File: src/rtl/fwd_hazard_unit.sv
// Operand forwarding and load-use hazard detection for an in-order pipeline.
// Tracks DEPTH in-flight producers and resolves rs/rt against them each cycle.

module fwd_resolve #(
  parameter int DATA_W   = 32,
  parameter int DEPTH    = 3,
  parameter int LOAD_RDY = 1
) (
  input  logic [DEPTH-1:0]        valid,
  input  logic [DEPTH-1:0]        we,
  input  logic [DEPTH-1:0]        load,
  input  logic [DEPTH-1:0][4:0]   rd,
  input  logic [4:0]              src,
  input  logic                    used,
  input  logic [DEPTH*DATA_W-1:0] slot_data,
  output logic                    hit,
  output logic                    pend,
  output logic [1:0]              sel,
  output logic [DATA_W-1:0]       data
);
  logic       win_vld;
  logic [1:0] win;

  always_comb begin
    win_vld = 1'b0;
    win     = 2'd0;
    // Scan oldest to youngest so the youngest match is the one left standing.
    for (int i = DEPTH-1; i >= 0; i--) begin
      if (valid[i] && we[i] && rd[i] == src && src != 5'd0 && used) begin
        win_vld = 1'b1;
        win     = 2'(i);
      end
    end
    hit  = 1'b0;
    pend = 1'b0;
    sel  = 2'd0;
    data = '0;
    if (win_vld) begin
      if (load[win] && int'(win) < LOAD_RDY) begin
        pend = 1'b1;
      end else begin
        hit  = 1'b1;
        sel  = win;
        data = slot_data[win*DATA_W +: DATA_W];
      end
    end
  end
endmodule

module fwd_hazard_unit #(
  parameter int DATA_W   = 32,
  parameter int DEPTH    = 3,
  parameter int LOAD_RDY = 1
) (
  input  logic                    clk,
  input  logic                    rst_n,
  input  logic                    flush,
  input  logic                    id_valid,
  input  logic [4:0]              id_rs,
  input  logic [4:0]              id_rt,
  input  logic                    id_rs_used,
  input  logic                    id_rt_used,
  input  logic [4:0]              id_rd,
  input  logic                    id_we,
  input  logic                    id_load,
  input  logic [DEPTH*DATA_W-1:0] slot_data,
  output logic                    rs_hit,
  output logic                    rt_hit,
  output logic [DATA_W-1:0]       rs_data,
  output logic [DATA_W-1:0]       rt_data,
  output logic [1:0]              rs_sel,
  output logic [1:0]              rt_sel,
  output logic                    stall,
  output logic [15:0]             stall_cnt
);
  logic [DEPTH-1:0]      s_valid, s_we, s_load;
  logic [DEPTH-1:0][4:0] s_rd;

  // Operand 0 is rs, operand 1 is rt.
  logic [1:0][4:0]        src;
  logic [1:0]             used, hit, pend;
  logic [1:0][1:0]        sel;
  logic [1:0][DATA_W-1:0] data;

  assign src  = {id_rt, id_rs};
  assign used = {id_rt_used, id_rs_used};

  for (genvar op = 0; op < 2; op++) begin : g_op
    fwd_resolve #(.DATA_W(DATA_W), .DEPTH(DEPTH), .LOAD_RDY(LOAD_RDY)) u_res (
      .valid(s_valid), .we(s_we), .load(s_load), .rd(s_rd),
      .src(src[op]), .used(used[op]), .slot_data(slot_data),
      .hit(hit[op]), .pend(pend[op]), .sel(sel[op]), .data(data[op])
    );
  end

  assign rs_hit  = hit[0];
  assign rt_hit  = hit[1];
  assign rs_sel  = sel[0];
  assign rt_sel  = sel[1];
  assign rs_data = data[0];
  assign rt_data = data[1];
  assign stall   = id_valid & (|pend);

  always_ff @(posedge clk or negedge rst_n) begin
    if (!rst_n) begin
      s_valid   <= '0;
      s_we      <= '0;
      s_load    <= '0;
      s_rd      <= '0;
      stall_cnt <= 16'd0;
    end else if (flush) begin
      s_valid <= '0;
      s_we    <= '0;
      s_load  <= '0;
      s_rd    <= '0;
    end else begin
      for (int i = DEPTH-1; i >= 1; i--) begin
        s_valid[i] <= s_valid[i-1];
        s_we[i]    <= s_we[i-1];
        s_load[i]  <= s_load[i-1];
        s_rd[i]    <= s_rd[i-1];
      end
      // A stalled decode instruction re-presents next cycle; slot 0 gets a bubble.
      s_valid[0] <= stall ? 1'b0 : id_valid;
      s_we[0]    <= stall ? 1'b0 : id_we;
      s_load[0]  <= stall ? 1'b0 : id_load;
      s_rd[0]    <= stall ? 5'd0 : id_rd;
      if (stall && stall_cnt != 16'hFFFF)
        stall_cnt <= stall_cnt + 16'd1;
    end
  end
endmodule

File: config.mk
export PLATFORM = ihp-sg13g2
export DESIGN_NAME = fwd_hazard_unit
export DESIGN_NICKNAME = d
export VERILOG_FILES = /design/src/rtl/fwd_hazard_unit.sv
export SDC_FILE = /design/constraint.sdc
export NUM_CORES = 1
export LEC_CHECK = 0
export BUFFER_PORTS_ARGS = -buffer_cell sg13g2_buf_2
export CORE_MARGIN = 20
export CORE_UTILIZATION = 45
export DETAILED_ROUTE_END_ITERATION = 8
export PLACE_DENSITY_LB_ADDON = 0.3
export SETUP_SLACK_MARGIN = 0.2
export SLEW_MARGIN = 30
export SYNTH_ARGS = -nofsm -noshare
export SYNTH_HDL_FRONTEND = slang
export SYNTH_SLANG_ARGS = --single-unit
File: constraint.sdc
create_clock -name clk -period 1.1 [get_ports clk]
set_input_delay 0.055 -clock clk [delete_from_list [all_inputs] [get_ports clk]]
set_output_delay 0.055 -clock clk [all_outputs]
set_load 0.02 [all_outputs]
==> results.py, run 1 <==
metrics = {
    "grt": {
        "grt_start_max_net_pins": 9,
        "antenna_found_initial": 0,
        "track_usage_pct": 12.9,
        "overflow": 0,
        "grt_pass1_vias": 7059,
        "grt_pass1_wl_um": 49500,
    },
    "detailed_routing": {
        "routed-wl-metal3_um": 14700,
        "vias": 7684,
        "via_per_inst": 6.61,
        "antenna_left": 0,
        "wl_per_cell_um": 30.5,
        "drtIter0Drc": 734,
        "metal2_length_um": 17300,
        "dr.pass1.iters": 5,
        "drc": 0,
        "metal4_length_um": 3390,
        "wl_um": 35400,
    },
    "pwr": {
        "power.share.combinational_pct": 25.9,
        "p_sw_share_pct": 23.3,
        "clkPwrFrac_pct": 26.1,
        "power_switching_mw": 0.925,
        "internal_power_mw": 3.04,
        "peakVddDrop_v": 0.00877,
        "p_leak_nw": 439,
        "pwr-share-seq_pct": 48.0,
        "total_power_mw": 3.97,
        "power_density_nw_per_um2": 259,
    },
    "place": {
        "port_buffers": 205,
        "gp_congestion": 0.590,
        "dp_hpwl_um": 25400,
    },
    "layout": {
        "fin_nets": 1276,
        "layout.area.seq_um2": 1890,
        "fillers": 734,
        "syn2layout_area_growth_pct": 69.4,
        "diodes": 0,
        "multi_input_area_um2": 6180,
        "layout-drive-gt1-share_pct": 42.0,
    },
    "sta": {
        "layout_setup_ws_ns": -0.536,
        "fin_crit_sh_pct": 149,
        "skew_ns": 0.00424,
        "rsz0062_at_grt": "true",
        "post-route-min-period_ns": 1.64,
        "slew_violations": 0,
        "drv_fanout": 0,
        "tightest_slew_ns": 0.244,
        "setup_violations": 95,
        "fmax_mhz": 611,
        "whs_ns": 0.0395,
        "slew_headroom_pct": 90.3,
        "hold_violations": 0,
    },
    "synthesis": {
        "synth_cell_types": 29,
        "seq_area_frac_synth_pct": 20.6,
        "syn_area_per_cell_um2": 11.8,
        "synth_seq_cells": 38,
        "yosysTopAreaCellShare_pct": 20.6,
        "synth.net_count": 885,
        "ys_warn_count": 1,
        "synth_area_leaders": "dfrbpq_1, o21ai_1, and3_1",
        "ys_top_cells_by_count": "o21ai_1, nor2_1, nand4_1",
        "yosys.cell_count.top_type": "o21ai_1",
        "synth_area_leader_cell": "dfrbpq_1",
        "synth-main-ff-cell": "dfrbpq_1",
        "synth_cells": 766,
        "syn-cell-area_um2": 9030,
    },
    "worst_setup_path": {
        "crit_required_ns": 1.04,
        "cp_common_cell": "buf_8",
        "end_kind": "output port",
        "worst_setup_path_start_kind": "flip-flop",
        "cp_max_fo": 3,
        "crit_type": "flip-flop to output port",
        "crit_slowest_cell": "nor4_2",
        "cp_cell_sequence": "xor2_1, nor4_2, buf_2, buf_8, buf_1, nand4_1, o21ai_1, and3_2, buf_8",
        "slowest_delay_ns": 0.21,
        "worstPathArrival_ns": 1.58,
    },
    "clocking": {
        "cts_tree": "built",
        "cts_sinks": 38,
        "clk_pin_slew_ns": 0.03,
        "h-tree-depth": 3,
        "clk_path_buf_depth": 2,
        "ctsHoldBuffers": 0,
        "cts-root-buf": "buf_8",
        "cts_made_buffers": 9,
        "clk_latency_ns": 0.17,
    },
    "floorplanning": {
        "io_pins": 206,
        "die_w_um": 182,
        "nWellTaps": 0,
        "fp.coreArea_um2": 19200,
        "rows": 36,
        "start_util_pct": 47.0,
        "fp.dieH_um": 182,
        "die_area_um2": 33000,
    },
    "run_status": {
        "status": "finished with violations",
        "violations": "setup timing",
    },
    "flow_run": {
        "maxCapViolCount": 0,
    },
    "worst_hold_path": {
        "min_path_type": "input pin to flip-flop",
    },
}
-- cells in the final DEF (no fill, tap or decap), types with 18 or more instances in the layout --
master and count:
buf_2 182, buf_8 154, o21ai_1 131, buf_1 131, nor2_1 68, nand4_1 68
a22oi_1 67, and3_2 63, inv_1 52, nand3_1 38, xor2_1 35, dfrbpq_1 23
buf_4 18
-- routing by layer --
metal | share of wire, % | vias to the layer above | GRT usage, %
Metal5 | 0.090 | - | 0
Metal4 | 9.6 | 10 | 0.487
Metal3 | 42 | 553 | 19.2
Metal2 | 49 | 3557 | 33.8
Metal1 | - | 3564 | -
-- sequential cells by signal, summed over array words and instances (netlist names) --
name,cells
stall_cnt,16
s_rd,15
s_valid,3
s_we,3
s_load,1
-- power by group through the flow --
stage / logic (mW) / registers [mW] / clock network [mW]
final: 1.03 / 1.91 / 1.04
after global routing: 1.09 / 1.91 / 1.11
after CTS: 0.933 / 1.90 / 1.04
after detailed placement: 0.881 / 1.92 / 0
after global placement: 0.867 / 1.92 / 0
after floorplan: 0.392 / 1.91 / 0
-- path summary, 6_finish.rpt --
check                         startpoint            end  slack (ns)  depth (start not counted)
setup reg to reg                 s_rd[0]  stall_cnt[14]       -0.35                          9
max in group asynchronous          rst_n        s_rd[8]        0.58                          3
hold / removal                     id_we        s_we[0]        0.04                          3
min in group asynchronous          rst_n   stall_cnt[2]        0.15                          1
setup / recovery                s_rd[14]    rt_data[23]       -0.54                          9
hold reg to reg            stall_cnt[11]  stall_cnt[11]        0.30                          1
-- per-stage QoR --
step           worst slack [ns]  setup TNS (ns)  utilization, %  cell area, um^2  cells
3_5_place_dp             -0.373          -25.74            67.7            13000   1100
3_3_place_gp             -0.335          -23.38            67.7            13000   1100
5_1_grt                  -0.593          -44.03            79.7            15300   1162
6_report                 -0.536          -38.15            79.7            15300   1162
4_1_cts                  -0.428          -32.62            76.9            14800   1139
2_1_floorplan           -0.0926           -3.26               -             9500    766
-- kinds of logic after synthesis --
group / share of synthesized area (%)
simple gates: 35.8
compound gates: 22.2
buf+inv: 14.2
xor+xnor: 6.59
flops: 20.6
mux: 0.603
-- final cells by class --
type | instances | area share (%)
repair buffers | 481 | 43.8
clock buffers | 14 | 1.62
clock inverters | 2 | 0.0712
flip-flops and latches | 38 | 12.3
inverters | 50 | 1.78
multi-input cells | 577 | 40.4
-- worst max-delay path: cells and delay by family, from the launching register on --
family          cells  cell delay (ns)
compound gates      1             0.17
buf+inv             4             0.39
xor+xnor            1             0.10
flops               1             0.19
simple gates        3             0.55
-- repair_timing --
item                                    in CTS  in global routing
endpoints found under the setup margin      95                 95
pin swaps                                   81                 61
setup buffers                               23                 23
gates resized for setup                    113                 41
Power figures use the tool's default switching activity.
==> inputs of run 2 (changes only) <==
clock period = 1.4 ns   (was 1.1 ns; I/O delays follow)
==> run 2 against run 1 <==
The run still ends with setup timing unresolved; sequential power shrank 21%; sequential share of layout area grew 1.0 points; clock power fell by 22%.
==> results.py, run 2 (synthesized netlist as in run 1, its figures left out) <==
metrics = {
    "sta": {
        "rsz0062_at_grt": "true",
        "skew_ns": 0.00336,
        "fmax_mhz": 637,
        "hold_violations": 0,
        "fin_crit_sh_pct": 112,
        "layout_setup_ws_ns": -0.171,
        "slew_headroom_pct": 89.3,
        "setup_violations": 65,
        "slew_violations": 0,
        "tightest_slew_ns": 0.269,
        "drv_fanout": 0,
        "post-route-min-period_ns": 1.57,
    },
    "place": {
        "post_dp_cell_area_um2": 11700,
        "dp_slack_ns": -0.0429,
        "gp_congestion": 0.596,
        "dp_hpwl_um": 24300,
        "port_buffers": 205,
    },
    "layout": {
        "syn2layout_area_growth_pct": 56.1,
        "largest_reg_flops": 16,
        "regMostFlops": "stall_cnt",
        "fin_nets": 1199,
        "fillers": 869,
        "largestRegisters": "stall_cnt: 16 flops, s_rd: 15 flops",
        "layout-drive-gt1-share_pct": 38.1,
        "diodes": 0,
        "mostFrequentLayoutCell": "buf_2",
        "final_cell_mix": "buf_2, o21ai_1, buf_8, buf_1, nor2_1",
        "fin_area_um2": 14100,
    },
    "floorplanning": {
        "io_pins": 206,
        "nWellTaps": 0,
        "die_area_um2": 33000,
        "start_util_pct": 47.0,
        "fp.coreArea_um2": 19200,
        "rows": 36,
        "die_w_um": 182,
        "fp.dieH_um": 182,
    },
    "pwr": {
        "power.share.combinational_pct": 22.7,
        "pwr-share-seq_pct": 50.1,
        "internal_power_mw": 2.30,
        "power_switching_mw": 0.694,
        "peakVddDrop_v": 0.00455,
        "p_leak_nw": 471,
        "clkPwrFrac_pct": 27.2,
        "power_density_nw_per_um2": 212,
        "p_sw_share_pct": 23.2,
    },
    "clocking": {
        "clk_latency_ns": 0.17,
        "clk_path_buf_depth": 2,
        "cts_tree": "built",
        "h-tree-depth": 3,
        "clk_pin_slew_ns": 0.03,
        "ctsHoldBuffers": 0,
        "cts_made_buffers": 9,
        "cts-root-buf": "buf_8",
        "cts_sinks": 38,
    },
    "worst_setup_path": {
        "worstPathArrival_ns": 1.50,
        "rrSetupSlack_ns": 0.01,
        "end_kind": "output port",
        "cp_max_fo": 7,
        "crit_type": "flip-flop to output port",
        "crit_required_ns": 1.33,
        "reg2reg_to": "stall_cnt[12]",
        "rr_worst_depth": 9,
        "reg2reg_from": "s_rd[2]",
        "worst_setup_path_start_kind": "flip-flop",
    },
    "worst_hold_path": {
        "hold_path_end": "s_rd[1]",
        "min_path_type": "input pin to flip-flop",
        "hold_start": "id_rd[1]",
        "min_path_cells": 3,
    },
    "grt": {
        "grt_pass1_vias": 6522,
        "antenna_found_initial": 0,
        "overflow": 0,
        "grt_pass1_wl_um": 45600,
        "grt_start_max_net_pins": 9,
        "track_usage_pct": 11.9,
    },
    "detailed_routing": {
        "antenna_left": 0,
        "dr.pass1.iters": 5,
        "topRoutingLayerUsed": "Metal5",
        "via_per_inst": 6.53,
        "wl_per_cell_um": 29.8,
        "drc": 0,
        "metal2_length_um": 16000,
        "routed-wl-metal3_um": 14100,
        "vias": 7084,
        "drtIter0Drc": 581,
        "metal4_length_um": 2260,
        "wl_um": 32400,
    },
    "run_status": {
        "status": "finished with violations",
        "violations": "setup timing",
    },
    "flow_run": {
        "maxCapViolCount": 0,
    },
}
-- run 2: power groups by stage --
stage | clock network (mW) | registers (mW) | logic, mW
detailed placement | 0 | 1.50 | 0.571
global route | 0.855 | 1.50 | 0.724
global placement | 0 | 1.50 | 0.563
floorplan | 0 | 1.50 | 0.288
CTS | 0.816 | 1.50 | 0.631
finish | 0.814 | 1.50 | 0.679
-- run 2: how the worst max path moves through the flow --
stage / from / end / slack [ns] / cells past startpoint
after floorplan: s_rd[1] / rs_hit / 0.19 / 7
after global placement: s_rd[14] / rs_data[27] / 0.008 / 8
after detailed placement: s_rd[14] / rs_data[22] / -0.04 / 8
after CTS: s_rd[10] / rt_data[10] / -0.12 / 9
after global routing: s_rd[11] / rt_data[28] / -0.25 / 9
final: s_rd[11] / rt_data[28] / -0.17 / 9
-- run 2: repair_timing --
action                                  4_1_cts  5_1_grt
endpoints found under the setup margin       94       95
gates resized for setup                     126       75
gates cloned                                  0        0
endpoints found under the hold margin         0        0
setup buffers                                28       12
pin swaps                                    67       84
-- run 2: final cells by class --
| type | instances | area (um^2) | area share, % |
|---|---|---|---|
| clock inverter | 2 | 10.9 | 0.0772 |
| sequential | 38 | 1880 | 13.4 |
| multi-input combinational | 577 | 6180 | 43.8 |
| timing repair buffer | 404 | 5500 | 39.0 |
| clock buffer | 14 | 249 | 1.76 |
| inverter | 50 | 272 | 1.93 |
-- run 2: through the flow --
stage	setup TNS, ns	util [%]	power [mW]	std cells	hold WS (ns)
after CTS	-5.75	68.8	2.94	1073	0.0430
final	-7.84	73.4	2.99	1085	0.0495
after global routing	-13.19	73.4	3.08	1085	0.0502
after global placement	0	60.9	2.07	1029	0.219
after floorplan	0	-	1.79	766	0.154
after detailed placement	-0.180	60.9	2.08	1029	0.218
-- run 2: worst max-delay path, cell delays in order (launching register included) --
cell and delay [ns]:
dfrbpq_2 0.19, xor2_1 0.12, nor4_2 0.19, buf_8 0.13, a22oi_1 0.12, buf_8 0.13
buf_2 0.09, o21ai_1 0.12, and3_1 0.16, buf_8 0.09
-- run 2: per-layer routing --
layer   track usage, %  vias to the layer above
Metal5               0                        -
Metal4           0.122                       11
Metal3            18.4                      410
Metal2            30.4                     3253
Metal1               -                     3410
